[src/rtl/mem_stage_access.sv]
// MEM-stage data-memory access: IDLE/ACCESS handshake with the data memory, store lane steering, load extraction.
// Optional define MEM_STAGE_MISALIGN_TRAP_EN turns misaligned half/word accesses into a one-cycle misalign strobe.
module mem_stage_access #(
  parameter int ADDR_W = 32
) (
  input  logic              clock,
  input  logic              resetn,
  input  logic              ex_valid,
  input  logic              ex_mem_read,
  input  logic              ex_mem_write,
  input  logic [1:0]        ex_size,
  input  logic              ex_unsigned,
  input  logic [31:0]       alu_result,
  input  logic [31:0]       store_data,
  output logic              dmem_req,
  output logic              dmem_we,
  output logic [ADDR_W-1:0] dmem_addr,
  output logic [3:0]        dmem_be,
  output logic [31:0]       dmem_wdata,
  input  logic              dmem_ack,
  input  logic [31:0]       dmem_rdata,
  output logic              stall,
  output logic [31:0]       data_from_mem_mux,
  output logic              mem_out_valid,
  output logic              misalign,
  output logic              state_dbg
);

  // Memory handshake: dmem_req stays high with stable addr/we/be/wdata
  // until dmem_ack is sampled high; the access completes on that edge.
  typedef enum logic {IDLE = 1'b0, ACCESS = 1'b1} state_t;

  state_t            state_q, state_d;
  logic [ADDR_W-1:0] addr_q;
  logic [1:0]        size_q;
  logic              unsigned_q;
  logic              we_q;
  logic [3:0]        be_q;
  logic [31:0]       wdata_q;
  logic [31:0]       data_q;
  logic              valid_q;
  logic              misalign_q;

  logic              is_mem;
  logic              misaligned_in;
  logic              accept_nonmem;
  logic              accept_mem;
  logic              trap;
  logic              complete;
  logic [1:0]        lane_in;
  logic [3:0]        be_in;
  logic [31:0]       wdata_in;
  logic [7:0]        load_byte;
  logic [15:0]       load_half;
  logic [31:0]       load_val;
  logic [31:0]       addr_ext;

  assign is_mem  = ex_mem_read | ex_mem_write;
  assign lane_in = alu_result[1:0];

`ifdef MEM_STAGE_MISALIGN_TRAP_EN
  assign misaligned_in = ((ex_size == 2'b01) && lane_in[0]) ||
                         (ex_size[1] && (lane_in != 2'b00));
`else
  assign misaligned_in = 1'b0;
`endif

  always_comb begin
    state_d       = state_q;
    accept_nonmem = 1'b0;
    accept_mem    = 1'b0;
    trap          = 1'b0;
    complete      = 1'b0;
    case (state_q)
      IDLE: begin
        if (ex_valid) begin
          if (!is_mem) begin
            accept_nonmem = 1'b1;
          end else if (misaligned_in) begin
            trap = 1'b1;
          end else begin
            accept_mem = 1'b1;
            state_d    = ACCESS;
          end
        end
      end
      ACCESS: begin
        if (dmem_ack) begin
          complete = 1'b1;
          state_d  = IDLE;
        end
      end
      default: state_d = IDLE;
    endcase
  end

  // Store lane steering; a misaligned half falls back to lane {addr[1],0}, a word to lane 0.
  always_comb begin
    be_in    = 4'b1111;
    wdata_in = store_data;
    if (!ex_mem_read) begin
      case (ex_size)
        2'b00: begin
          be_in    = 4'b0001 << lane_in;
          wdata_in = {4{store_data[7:0]}};
        end
        2'b01: begin
          be_in    = 4'b0011 << {lane_in[1], 1'b0};
          wdata_in = {2{store_data[15:0]}};
        end
        default: begin
          be_in    = 4'b1111;
          wdata_in = store_data;
        end
      endcase
    end
  end

  always_comb begin
    load_byte = dmem_rdata[{addr_q[1:0], 3'b000} +: 8];
    load_half = dmem_rdata[{addr_q[1], 4'b0000} +: 16];
    case (size_q)
      2'b00:   load_val = unsigned_q ? {24'h0, load_byte} : {{24{load_byte[7]}}, load_byte};
      2'b01:   load_val = unsigned_q ? {16'h0, load_half} : {{16{load_half[15]}}, load_half};
      default: load_val = dmem_rdata;
    endcase
  end

  always_comb begin
    addr_ext             = '0;
    addr_ext[ADDR_W-1:0] = addr_q;
  end

  always_ff @(posedge clock) begin
    if (!resetn) begin
      state_q    <= IDLE;
      addr_q     <= '0;
      size_q     <= 2'b00;
      unsigned_q <= 1'b0;
      we_q       <= 1'b0;
      be_q       <= 4'b0000;
      wdata_q    <= 32'h0;
      data_q     <= 32'h0;
      valid_q    <= 1'b0;
      misalign_q <= 1'b0;
    end else begin
      state_q    <= state_d;
      valid_q    <= accept_nonmem | complete;
      misalign_q <= trap;
      if (accept_nonmem) data_q <= alu_result;
      if (accept_mem) begin
        addr_q     <= alu_result[ADDR_W-1:0];
        size_q     <= ex_size;
        unsigned_q <= ex_unsigned;
        we_q       <= ~ex_mem_read;
        be_q       <= be_in;
        wdata_q    <= wdata_in;
      end
      if (complete) data_q <= we_q ? addr_ext : load_val;
    end
  end

  assign dmem_req          = (state_q == ACCESS);
  assign stall             = (state_q == ACCESS);
  assign dmem_we           = we_q;
  assign dmem_addr         = {addr_q[ADDR_W-1:2], 2'b00};
  assign dmem_be           = be_q;
  assign dmem_wdata        = wdata_q;
  assign data_from_mem_mux = data_q;
  assign mem_out_valid     = valid_q;
  assign misalign          = misalign_q;
  assign state_dbg         = state_q;

endmodule

[config.mk]
export PLATFORM = asap7
export DESIGN_NAME = mem_stage_access
export DESIGN_NICKNAME = d
export VERILOG_FILES = /design/src/rtl/mem_stage_access.sv
export SDC_FILE = /design/constraint.sdc
export NUM_CORES = 1
export LEC_CHECK = 0
export ABC_AREA = 1
export BUFFER_PORTS_ARGS = -buffer_cell BUFx2_ASAP7_75t_R
export CORE_MARGIN = 1.5
export CORE_UTILIZATION = 45
export CORNER = TC
export DETAILED_ROUTE_END_ITERATION = 16
export GPL_ROUTABILITY_DRIVEN = 0
export GPL_TIMING_DRIVEN = 0
export PLACE_DENSITY = 0.84
export SLEW_MARGIN = 30
export SYNTH_ARGS = -nofsm -noshare
export SYNTH_HDL_FRONTEND = slang
export SYNTH_SLANG_ARGS = --single-unit
export TNS_END_PERCENT = 20
[constraint.sdc]
# times in ps, capacitances in fF
create_clock -name clock -period 280 [get_ports clock]
set_clock_uncertainty 20 [all_clocks]
set_input_delay 14 -clock clock [delete_from_list [all_inputs] [get_ports clock]]
set_output_delay 14 -clock clock [all_outputs]
set_load 5 [all_outputs]
[asap7_excerpts/config.mk]
# Some lines of asap7/config.mk
# A value set with ?= is a default, which the design's own settings replace.
export DONT_USE_CELLS          = *x1p*_ASAP7* *xp*_ASAP7*
export DONT_USE_CELLS          += SDF* ICG*
export PLACE_DENSITY ?= 0.60
export MIN_ROUTING_LAYER       ?= M2
export MIN_CLK_ROUTING_LAYER   ?= M4
export MAX_ROUTING_LAYER       ?= M7
[asap7_excerpts/tech.lef]
# Some lines of asap7/lef/asap7_tech_1x_201209.lef
LAYER M1
  TYPE ROUTING ;
  DIRECTION VERTICAL ;
  PITCH 0.036 ;
  WIDTH 0.018 ;
END M1
LAYER M2
  TYPE ROUTING ;
  DIRECTION HORIZONTAL ;
  WIDTH 0.018 ;
  PITCH 0.045 0.036 ;
END M2
LAYER M3
  TYPE ROUTING ;
  DIRECTION VERTICAL ;
  PITCH 0.036 ;
  WIDTH 0.018 ;
END M3
LAYER M4
  TYPE ROUTING ;
  DIRECTION HORIZONTAL ;
  PITCH 0.048 ;
  WIDTH 0.024 ;
END M4
LAYER M5
  TYPE ROUTING ;
  DIRECTION VERTICAL ;
  PITCH 0.048 ;
  WIDTH 0.024 ;
END M5
LAYER M6
  TYPE ROUTING ;
  DIRECTION HORIZONTAL ;
  PITCH 0.064 ;
  WIDTH 0.032 ;
END M6
LAYER M7
  TYPE ROUTING ;
  DIRECTION VERTICAL ;
  PITCH 0.064 ;
  WIDTH 0.032 ;
  TYPE ROUTING ;
  DIRECTION VERTICAL ;
END M7
# Some lines of asap7/lef/asap7sc7p5t_28_R_1x_220121a.lef
SITE asap7sc7p5t
  CLASS CORE ;
  SIZE 0.054 BY 0.270 ;
END asap7sc7p5t
[asap7_excerpts/setRC.tcl]
# Some lines of asap7/setRC.tcl
# Resistance in kohm and capacitance in fF, per um of wire. Final timing uses extracted values instead.
set_layer_rc -layer M2 -resistance 4.62311E-02 -capacitance 1.84542E-01
set_layer_rc -layer M3 -resistance 3.63251E-02 -capacitance 1.53955E-01
set_layer_rc -layer M4 -resistance 2.03083E-02 -capacitance 1.89434E-01
set_layer_rc -layer M5 -resistance 1.93005E-02 -capacitance 1.71593E-01
set_layer_rc -layer M6 -resistance 1.18619E-02 -capacitance 1.76146E-01
set_layer_rc -layer M7 -resistance 1.25311E-02 -capacitance 1.47030E-01
set_wire_rc -signal -resistance 3.23151E-02 -capacitance 1.73323E-01
set_wire_rc -clock -resistance 5.13971E-02 -capacitance 1.44549E-01
[asap7_excerpts/cells.lib]
/* An excerpt, not the whole library; the values are those that the flow read. It holds, for a
   selection of cell families, the type with the most total area after synthesis (run 1). Some cells
   of the worst setup path after layout (run 1) are included. Delay tables are given for some arcs
   of that path. Units and nominal conditions, the same in each file, are given once. Other cells,
   attributes and tables are omitted. */
/* asap7/lib/NLDM/asap7sc7p5t_AO_RVT_TT_nldm_211120.lib.gz */
library (asap7sc7p5t_AO_RVT_TT_nldm_211120) {
  delay_model : table_lookup;
  capacitive_load_unit (1,ff);
  leakage_power_unit : "1pW";
  time_unit : "1ps";
  voltage_unit : "1V";
  nom_temperature : 25;
  nom_voltage : 0.7;
  operating_conditions (PVT_0P7V_25C) {
    process : 1;
    temperature : 25;
    voltage : 0.7;
  }
  cell (AO21x1_ASAP7_75t_R) {
    area : 0.08748;
    leakage_power () {
      value : 121.333;
    }
    pin (Y) {
      direction : output;
      function : "(A1 * A2) + (B)";
    }
    pin (A1) {
      direction : input;
      capacitance : 0.556025;
    }
    pin (A2) {
      direction : input;
      capacitance : 0.57002;
    }
    pin (B) {
      direction : input;
      capacitance : 0.570737;
    }
  }
}
/* asap7/lib/NLDM/asap7sc7p5t_INVBUF_RVT_TT_nldm_220122.lib.gz */
library (asap7sc7p5t_INVBUF_RVT_TT_nldm_211120) {
  lu_table_template (delay_template_7x7_x1) {
    variable_1 : input_net_transition;
    variable_2 : total_output_net_capacitance;
  }
  cell (BUFx3_ASAP7_75t_R) {
    area : 0.08748;
    pin (Y) {
      direction : output;
      function : "A";
      timing () {
        related_pin : "A";
        timing_sense : positive_unate;
        timing_type : combinational;
        cell_rise (delay_template_7x7_x1) {
          index_1 ("5, 10, 20, 40, 80, 160, 320");
          index_2 ("1.44, 2.88, 5.76, 11.52, 23.04, 46.08, 92.16");
          values ( \
            "15.3359, 17.743, 21.9643, 29.8402, 45.2127, 75.7325, 136.685", \
            "17.108, 19.5031, 23.7218, 31.6066, 46.9681, 77.5072, 138.462", \
            "20.3993, 22.7706, 26.961, 34.7612, 50.1283, 80.6707, 141.619", \
            "25.6271, 28.069, 32.3295, 40.228, 55.5787, 85.9752, 146.954", \
            "32.6833, 35.2581, 39.5581, 47.4627, 62.842, 93.3083, 154.336", \
            "41.9449, 44.8229, 49.3642, 57.2867, 72.6131, 103.187, 164.469", \
            "53.6869, 56.99, 62.0785, 70.2437, 85.4655, 115.86, 176.886" \
          );
        }
      }
    }
    pin (A) {
      direction : input;
      capacitance : 0.62959;
    }
  }
}
/* asap7/lib/NLDM/asap7sc7p5t_OA_RVT_TT_nldm_211120.lib.gz */
library (asap7sc7p5t_OA_RVT_TT_nldm_211120) {
  cell (OA21x2_ASAP7_75t_R) {
    area : 0.10206;
    leakage_power () {
      value : 177.822;
    }
    pin (Y) {
      direction : output;
      function : "(A1 * B) + (A2 * B)";
    }
    pin (A1) {
      direction : input;
      capacitance : 0.554684;
    }
    pin (A2) {
      direction : input;
      capacitance : 0.584891;
    }
    pin (B) {
      direction : input;
      capacitance : 0.572654;
    }
  }
}
/* asap7/lib/NLDM/asap7sc7p5t_SEQ_RVT_TT_nldm_220123.lib */
library (asap7sc7p5t_SEQ_RVT_TT_nldm_220123) {
  lu_table_template (delay_template_7x7) {
    variable_1 : input_net_transition;
    variable_2 : total_output_net_capacitance;
  }
  cell (DFFHQNx1_ASAP7_75t_R) {
    area : 0.2916;
    leakage_power () {
      value : 229.737;
    }
    pin (QN) {
      direction : output;
      function : "IQN";
      timing () {
        related_pin : "CLK";
        timing_sense : non_unate;
        timing_type : rising_edge;
        cell_fall (delay_template_7x7) {
          index_1 ("5, 10, 20, 40, 80, 160, 320");
          index_2 ("0.72, 1.44, 2.88, 5.76, 11.52, 23.04, 46.08");
          values ( \
            "45.3965, 50.6291, 58.9449, 71.3712, 92.0028, 130.155, 205.035", \
            "47.1353, 52.3665, 60.6831, 73.1098, 93.7363, 131.906, 206.78", \
            "50.4067, 55.6394, 63.9543, 76.3841, 97.0178, 135.181, 210.049", \
            "56.0443, 61.2689, 69.5821, 82.014, 102.663, 140.816, 215.688", \
            "63.7522, 69.0054, 77.3232, 89.7627, 110.403, 148.556, 223.446", \
            "74.2208, 79.4393, 87.7537, 100.194, 120.85, 159.017, 233.905", \
            "88.24, 93.4425, 101.744, 114.199, 134.848, 173.039, 247.907" \
          );
        }
      }
    }
    pin (CLK) {
      direction : input;
      capacitance : 0.474736;
    }
    pin (D) {
      direction : input;
      capacitance : 0.558822;
    }
    ff (IQN,IQNN) {
      clocked_on : "CLK";
      next_state : "!D";
    }
  }
}
# ---- The excerpt's cells in the synthesized netlist (run 1)
# cell_type n area_um2
set synth_cells_by_type {}
lappend synth_cells_by_type {DFFHQNx1 106 30.910}
lappend synth_cells_by_type {OA21x2 118 12.043}
lappend synth_cells_by_type {AO21x1 103 9.010}
lappend synth_cells_by_type {BUFx3 1 0.087}
lappend synth_cells_by_type {{types not in the excerpt (23)} 450 37.879}
lappend synth_cells_by_type {total 778 89.929}

# ---- Worst setup path after layout (run 1), arc by arc
# Extracted parasitics: loads include the wires, and delays are computed at the effective capacitance, not at the whole load.
dict set report layout_launch {
  path_kind {register to register}
  launch_clock_arrival_ps 69.5
}
# cell_type arc edges wire_delay_in_ps input_slew_ps fanout output_load_fF arc_delay_ps out_arrival_ps
set layout_path_arcs {}
lappend layout_path_arcs {DFFHQNx1 CLK->QN rise->fall 0.0 33.4 4 3.85 71.8 141.3}
lappend layout_path_arcs {INVx2 A->Y fall->rise 0.2 42.5 4 2.93 20.5 162.1}
lappend layout_path_arcs {AND2x2 B->Y rise->rise 0.2 23.8 3 3.72 30.2 192.5}
lappend layout_path_arcs {BUFx3 A->Y rise->rise 0.7 22.5 10 8.43 30.8 224.0}
lappend layout_path_arcs {BUFx3 A->Y rise->rise 0.3 30.1 10 9.81 34.2 258.5}
lappend layout_path_arcs {OA21x2 B->Y rise->rise 1.2 35.3 1 1.64 28.8 288.5}
lappend layout_path_arcs {OAI21x1 B->Y rise->fall 0.3 13.8 1 1.32 12.7 301.4}
lappend layout_path_arcs {AOI21x1 A2->Y fall->rise 0.2 15.4 1 0.68 12.8 314.4}
dict set report layout_capture {
  t_arrival_ps 314.5
  t_required_ps 316.0
  setup_slack_ps 1.5
}

==> results of run 1 <==
-- worst paths after layout --
| kind | from | to | slack, ps | cells after the start |
|---|---|---|---|---|
| setup / recovery | dmem_req$_SDFF_PN0_ | data_from_mem_mux[27]$_SDFFE_PN0P_ | 2 | 7 |
| setup reg to reg | dmem_req$_SDFF_PN0_ | data_from_mem_mux[27]$_SDFFE_PN0P_ | 2 | 7 |
| hold / removal | dmem_rdata[18] | data_from_mem_mux[18]$_SDFFE_PN0P_ | 2 | 6 |
| hold reg to reg | dmem_be[2]$_SDFFE_PN0P_ | dmem_be[2]$_SDFFE_PN0P_ | 42 | 1 |
-- cell type report --
cell class | instances | area share, %
plain buffers | 89 | 5.05
clock buffers | 9 | 0.673
clock inverters | 7 | 1.04
inverters | 140 | 4.58
multi-input cells | 442 | 33.9
flip-flops and latches | 106 | 22.7
well taps | 102 | 2.18
tie cells | 3 | 0.0961
repair buffers | 557 | 29.8
-- power groups by stage --
stage / registers [mW] / logic [mW] / clock network (mW)
floorplan: 0.526 / 0.312 / 0
global placement: 0.527 / 0.415 / 0
detailed placement: 0.528 / 0.418 / 0
CTS: 0.509 / 0.477 / 0.256
global route: 0.511 / 0.539 / 0.268
finish: 0.509 / 0.524 / 0.257
-- registers in the layout, summed over array words and instances (netlist names) --
signal	count
addr_ext	32
data_from_mem_mux	32
dmem_wdata	32
dmem_be	4
size_q	2
dmem_req	1
dmem_we	1
mem_out_valid	1
unsigned_q	1
-- tightest hold or removal path, delay by kind of cell --
kind	cells	cell delay, ps
AOI/OAI and AO/OA	3	45
buffers and inverters	3	53
-- cell usage in the layout, fill, tap and decap left out, types with 2 or more instances in the layout --
master,Yosys,final
BUFx2,87,624
INVx1,136,134
OA21x2,118,118
DFFHQNx1,106,105
AO21x1,103,103
AOI21x1,63,63
OAI21x1,39,39
AOI22x1,35,35
NOR2x1,22,20
AND2x2,20,20
NAND2x1,19,19
BUFx3,1,18
BUFx4,0,9
OR3x1,8,8
INVx2,2,4
AO22x1,4,4
BUFx4f,0,3
NOR2x2,1,3
NAND3x1,3,3
TIELOx1,1,3
INVx3,1,2
AOI221x1,2,2
INVx5,0,2
-- cell families (layout without fill, tap and decap cells) --
family	Yosys count	after routing	synth area share, %
other	1	3	0.0486
DFF	106	106	34.4
AOI/OAI and AO/OA	367	367	43.7
and+or+nand+nor	75	75	7.62
buffers and inverters	229	802	14.2
-- metrics by stage --
step	TNS (ps)	hold slack [ps]	instances	power, mW
global placement	-308	19.1	1089	0.943
global route	-11.1	0.179	1455	1.32
CTS	0	-28.5	1329	1.24
floorplan	-4.04	0.334	780	0.838
finish	0	2.26	1455	1.29
detailed placement	-331	19.6	1089	0.946
-- routing by layer --
metal / up-vias / share of wire (%) / track usage (%) / wire (um)
M4: 170 / 14 / 4.77 / 471
M3: 982 / 52 / 25.1 / 1710
M6: 0 / 0 / 0 / 0
M1: 3671 / - / - / -
M7: - / 0 / 0 / 0
M2: 5126 / 30 / 24.3 / 998
M5: 0 / 4.0 / 2.60 / 134
-- what timing repair did --
item,4_1_cts,5_1_grt
pin swaps,1,0
hold buffers,222,125
gates resized for setup,7,18
endpoints found under the hold margin,106,88
setup buffers,2,1
setup endpoints to repair,42,83
==> results.toml, run 1 <==
[place]
dp_hpwl_um = 2100
portBuffers = 207
place_area_um2 = 108
dp_slack_ps = -30.4

[route]
drc = 0
wl_um = 3310
num_vias = 9949
wl_per_cell_um = 2.28
first_iter_violations = 117
dr.pass1.iters = 4
via_per_inst = 6.84
drtAntennaViolNets = 0

[synth]
ys_warn_count = 1
syn_inst = 778
synth_most_common_cell = "INVx1"
synthArstFlopShare_pct = 0
yosys-top-cells-count = "INVx1 (136), OA21x2 (118), DFFHQNx1 (106), AO21x1 (103), BUFx2 (87)"
yosysTopAreaCellShare_pct = 34.4
postSynthAreaPerCell_um2 = 0.116
syn-cell-area_um2 = 89.9
yosysSeqAreaShare_pct = 34.4
yosysUniqueCellTypes = 27
yosys-top-cells-area = "DFFHQNx1 (34%), OA21x2 (13%), AO21x1 (10%)"
synth_top_flop_cell = "DFFHQNx1"
synth_largest_area_cell = "DFFHQNx1"
ys_seq_elements = 106

[final_layout]
multi_input_area_um2 = 46.3
layout-drive-gt1-share_pct = 60.1
fillerInstances = 838
final-seq-area_um2 = 30.9
final_nets = 1453
antenna_cells = 0
area.growth.synth_to_final_pct = 51.8
post-route-util_pct = 70.3
fin_area_um2 = 136

[clocking]
numCtsBuffers = 9
clk_pin_slew_ps = 36
clk-insertion-delay-late_ps = 70
cts.sinks = 106
cts-htree-levels = 3
cts_tree = "built"
cts-root-buf = "BUFx4"
cts.path.max_buffers = 2

[grt]
grt_pass1_vias = 8510
grt_usage_pct = 11.8
grt_max_degree = 21
overflow = 0
grt_pass1_wl_um = 4460

[sta]
finalCritPeriodShare_pct = 99.5
hold_viol = 0
rsz0062_at_grt = "true"
setup_ws_ps = 1.53
fin_crit_ps = 278
worst_slew_pin_slew_ps = 107
slew_headroom_pct = 66.5
finalSetupViolCount = 0
fmax_ghz = 3.59
slew_viol_final = 0

[critical_path]
crit_family = "buffers and inverters"
max_stage_delay_ps = 72
path_cells = "INVx2, AND2x2, BUFx3, BUFx3, OA21x2, OAI21x1, AOI21x1"
cp-start-kind = "flip-flop"
cp_slowest_cell = "DFFHQNx1"
crit_fanout = 10
end_kind = "flip-flop"
criticalPathCategory = "flip-flop to flip-flop"
path_buf_inv = 3
crit_arrival_ps = 314
cp_common_cell = "BUFx3"
required_ps = 316

[worst_hold_path]
hp-class = "input port to flip-flop"

[floorplan]
rows = 51
die_width_um = 17.1
ios = 211
die_h_um = 17.1
core_area_um2 = 194
dieArea_um2 = 294
start_util_pct = 46.3

[pwr]
p_comb_share_pct = 40.6
internal_power_mw = 0.810
swShare_pct = 37.2
peakVddDrop_uv = 3530
pwr-share-seq_pct = 39.5
powerDensity_nw_per_um2 = 9450
p_switching_mw = 0.480
leakage_nw = 125
p_clk_share_pct = 19.9

[status]
outcome = "finished, final reports clean"

[job]
drv_cap = 0
Note: power is estimated with default switching activity, not from simulation.
==> run 2: changes to the inputs <==
--- a/config.mk
+++ b/config.mk
@@ -13,7 +13,7 @@
 export DETAILED_ROUTE_END_ITERATION = 16
 export GPL_ROUTABILITY_DRIVEN = 0
 export GPL_TIMING_DRIVEN = 0
-export PLACE_DENSITY = 0.84
+export PLACE_DENSITY = 0.74
 export SLEW_MARGIN = 30
 export SYNTH_ARGS = -nofsm -noshare
 export SYNTH_HDL_FRONTEND = slang
==> results.toml, run 2 (same netlist as run 1, synthesis figures left out) <==
[clocking]
numCtsBuffers = 9
clk_pin_slew_ps = 36
cts.path.max_buffers = 2
cts_tree = "built"
cts-htree-levels = 3
cts.sinks = 106
cts-root-buf = "BUFx4"
clk-insertion-delay-late_ps = 71

[sta]
setup_ws_ps = 3.54
fin_crit_ps = 276
fmax_ghz = 3.62
hold_viol = 0
worst_slew_pin_slew_ps = 105
slew_viol_final = 0
rsz0062_at_grt = "true"
setup_tns_ps = 0
slew_headroom_pct = 67.1
finalCritPeriodShare_pct = 98.7
finalSetupViolCount = 0

[worst_hold_path]
hp-class = "input port to flip-flop"

[critical_path]
required_ps = 318
cp-start-kind = "flip-flop"
crit_arrival_ps = 314
cp_slowest_cell = "DFFHQNx1"
crit_fanout = 8
max_stage_delay_ps = 77
path_cells = "INVx2, NOR2x1, NOR2x1, OAI21x1, NOR2x1, OAI21x1, AOI21x1"
criticalPathCategory = "flip-flop to flip-flop"
cp_common_cell = "NOR2x1"
path_buf_inv = 1
crit_family = "simple AND/OR/NAND/NOR gates"
end_kind = "flip-flop"

[grt]
grtUsagem2_pct = 24.7
grt_usage_pct = 11.6
use_m3_pct = 23.4
gr-usage-m4_pct = 4.52
grt_pass1_wl_um = 4390
grt_max_degree = 22
grt_pass1_vias = 8379
busiest_layer = "M2"
overflow = 0

[final_layout]
final_nets = 1464
area.growth.synth_to_final_pct = 53.6
stdcell_count = 1466
final_common_cell = "BUFx2"
multi_input_area_um2 = 46.2
post-route-util_pct = 71.2
layout-drive-gt1-share_pct = 60.3
antenna_cells = 0
fillerInstances = 893
layout_common_cells = "BUFx2 (636), INVx1 (134), OA21x2 (118)"
final-seq-area_um2 = 30.9

[route]
wl_per_cell_um = 2.18
num_vias = 9795
drtAntennaViolNets = 0
drc = 0
first_iter_violations = 125
dr.pass1.iters = 6
via_per_inst = 6.68
wl_um = 3190

[pwr]
powerDensity_nw_per_um2 = 9680
power_mw = 1.34
leakage_nw = 127
peakVddDrop_uv = 4150

[floorplan]
core_area_um2 = 194
dieArea_um2 = 294
start_util_pct = 46.3
ios = 211
rows = 51
die_width_um = 17.1
die_h_um = 17.1

[place]
portBuffers = 207
place_inst = 1089
dp_hpwl_um = 2100
dp_slack_ps = -32.4

[status]
outcome = "finished, final reports clean"

[job]
drv_cap = 0
run 2: cell count changes in the layout (fill, tap and decap cells not counted), sizes merged:
cell	before	now
BUF	655	667
INV	144	141
CKINVDC	3	5
run 2: per-layer routing:
metal	vias up	wire [um]
M2	5108	1020
M5	2	139
M1	3693	-
M4	153	429
M3	839	1600
M7	-	0
M6	0	0
run 2: metrics by stage:
stage | hold WS [ps] | cell area, um2
2_1_floorplan | 0.334 | 90.0
3_3_place_gp | 19.0 | 108
3_5_place_dp | 19.4 | 108
4_1_cts | -32.3 | 128
5_1_grt | 0.594 | 138
6_report | 1.04 | 138
run 2: power by group:
| part | internal, mW | switching, mW | total (mW) |
|---|---|---|---|
| logic | 0.242 | 0.281 | 0.523 |
| registers | 0.493 | 0.0161 | 0.509 |
| clock network | 0.116 | 0.190 | 0.305 |
| total | 0.850 | 0.487 | 1.34 |
run 2: area by class of cell:
cell class	instances	area share, %
Multi-Input combinational cell	442	33.5
Buffer	89	4.98
Timing Repair Buffer	568	30.1
Tie cell	3	0.0950
Clock inverter	6	1.34
Clock buffer	10	0.982
Tap cell	102	2.15
Sequential cell	106	22.4
Inverter	140	4.53
run 2: final timing paths:
path	end	from	cells past startpoint	slack [ps]
min	data_from_mem_mux[11]$_SDFFE_PN0P_	dmem_rdata[27]	7	1
max reg2reg	data_from_mem_mux[13]$_SDFFE_PN0P_	addr_ext[0]$_SDFFE_PN0P_	7	4
min reg2reg	dmem_be[3]$_SDFFE_PN0P_	dmem_be[3]$_SDFFE_PN0P_	1	43
max	data_from_mem_mux[13]$_SDFFE_PN0P_	addr_ext[0]$_SDFFE_PN0P_	7	4
run 2: worst register-to-register path: stages (launching register included):
cell      delay (ps)
DFFHQNx1          77
INVx2             29
NOR2x1            17
NOR2x1            14
OAI21x1           17
NOR2x1            50
OAI21x1           24
AOI21x1           15
run 2: repair_timing:
action,4_1_cts,5_1_grt
gates cloned,0,0
hold endpoints to repair,106,94
setup endpoints to repair,44,87
gates resized for setup,5,19
pin swaps,1,1
setup buffers,2,1
hold buffers,222,136
==> run 3: changes to the inputs <==
--- a/config.mk
+++ b/config.mk
@@ -13,7 +13,10 @@
 export DETAILED_ROUTE_END_ITERATION = 16
 export GPL_ROUTABILITY_DRIVEN = 0
 export GPL_TIMING_DRIVEN = 0
+export MAX_ROUTING_LAYER = M5
 export PLACE_DENSITY = 0.74
+export RECOVER_POWER = 50
+export SETUP_SLACK_MARGIN = 5.0
 export SLEW_MARGIN = 30
 export SYNTH_ARGS = -nofsm -noshare
 export SYNTH_HDL_FRONTEND = slang
==> results.toml, run 3 (same netlist as run 1, synthesis figures left out) <==
[final_layout]
layout_common_cells = "BUFx2 (632), INVx1 (134), OA21x2 (118)"
final_nets = 1467
antenna_cells = 0
post-route-util_pct = 71.5
area.growth.synth_to_final_pct = 54.3
final_common_cell = "BUFx2"
layout-drive-gt1-share_pct = 60.6

[pwr]
p_clk_share_pct = 22.9
swShare_pct = 36.6
pwr-share-seq_pct = 37.8
leakage_nw = 128
p_comb_share_pct = 39.3
internal_power_mw = 0.853
powerDensity_nw_per_um2 = 9690
peakVddDrop_uv = 4150
p_switching_mw = 0.492

[sta]
rsz0062_at_grt = "false"
slew_viol_final = 0
fmax_ghz = 3.68
hold_viol = 0
finalCritPeriodShare_pct = 97.2
setup_tns_ps = 0
finalSetupViolCount = 0
fin_crit_ps = 272
slew_headroom_pct = 67.6
worst_slew_pin_slew_ps = 104

[clocking]
clk-insertion-delay-late_ps = 72
cts_tree = "built"
cts-htree-levels = 3
cts.sinks = 106
cts-root-buf = "BUFx4"
cts.path.max_buffers = 2
numCtsBuffers = 9
clk_pin_slew_ps = 36

[route]
wl_m3_um = 1610
first_iter_violations = 98
wl_per_cell_um = 2.19
dr_wl_m4_um = 381
num_vias = 9741
via_per_inst = 6.63
drtAntennaViolNets = 0
drc = 0
dr.pass1.iters = 4
m2_length_um = 1080
wl_um = 3210

[critical_path]
end_kind = "flip-flop"
cp-start-kind = "flip-flop"
required_ps = 315
cp_slowest_cell = "DFFHQNx1"
crit_arrival_ps = 307
path_cells = "NAND2x1, NOR2x1, AND2x2, BUFx2, AO21x1, AOI21x1"
max_stage_delay_ps = 72
criticalPathCategory = "flip-flop to flip-flop"
crit_fanout = 10

[floorplan]
core_area_um2 = 194
dieArea_um2 = 294
rows = 51
die_width_um = 17.1
ios = 211
die_h_um = 17.1
start_util_pct = 46.3

[worst_hold_path]
hp-class = "input port to flip-flop"

[status]
outcome = "finished, final reports clean"

[place]
portBuffers = 207
dp_hpwl_um = 2100

[grt]
grt_max_degree = 22
overflow = 0
grt_usage_pct = 15.0
grt_pass1_wl_um = 4370
grt_pass1_vias = 8427

[job]
drv_cap = 0
-- run 3: cell count changes in the layout (fill, tap and decap cells not counted), sizes merged --
cell / previous run / this run
BUF: 667 / 670
-- run 3: final cells by class --
type | count | area, um2
sequential | 106 | 30.9
clock inverter | 6 | 1.85
inverter | 140 | 6.27
multi-input combinational | 442 | 46.4
clock buffer | 10 | 1.36
tie | 3 | 0.131
fill | 889 | 55.3
timing repair buffer | 571 | 41.8
buffer | 89 | 7.10
tap | 102 | 2.97
-- run 3: layer usage --
layer | up-vias | GRT usage, % | share of wire, %
M7 | - | - | 0
M6 | 0 | - | 0
M5 | 0 | 3.71 | 4.4
M4 | 148 | 3.83 | 12
M3 | 830 | 23.3 | 50
M2 | 5064 | 25.2 | 34
M1 | 3699 | - | -
-- run 3: worst paths after layout --
kind,from,slack [ps],cells past startpoint,end
max,dmem_req$_SDFF_PN0_,8,6,dmem_be[1]$_SDFFE_PN0P_
min,dmem_rdata[27],0.02,7,data_from_mem_mux[11]$_SDFFE_PN0P_
max reg2reg,dmem_req$_SDFF_PN0_,8,6,dmem_be[1]$_SDFFE_PN0P_
min reg2reg,dmem_be[3]$_SDFFE_PN0P_,43,1,dmem_be[3]$_SDFFE_PN0P_
-- run 3: repair_timing --
item                                   4_1_cts  5_1_grt
gates resized for setup                     10       25
endpoints found under the hold margin      106       93
setup buffers                                3        3
setup endpoints to repair                   82       92
pin swaps                                    1        0
hold buffers                               223      135
-- run 3: power groups by stage --
stage          Clock [mW]  Sequential (mW)  Combinational, mW
6_report            0.308            0.508              0.529
3_3_place_gp            0            0.528              0.416
2_1_floorplan           0            0.526              0.312
3_5_place_dp            0            0.528              0.418
4_1_cts             0.306            0.508              0.479
5_1_grt             0.319            0.509              0.546
-- run 3: stage by stage --
stage               hold slack [ps]  instances  worst slack (ps)  cell area, um2  power (mW)
finish                       0.0241       1469              7.98             139        1.34
global route                 0.0882       1469              4.36             139        1.37
CTS                           -31.3       1331              1.29             128        1.29
detailed placement             19.4       1089             -32.5             108       0.946
global placement               19.1       1089             -30.0             108       0.944
floorplan                     0.334        780            -0.415            90.0       0.838
-- run 3: worst max-delay path: cells and delay by family, from the launching register on --
kind                   cells  cell delay [ps]
and+or+nand+nor            3               80
DFF                        1               72
AOI/OAI and AO/OA          2               44
buffers and inverters      1               35
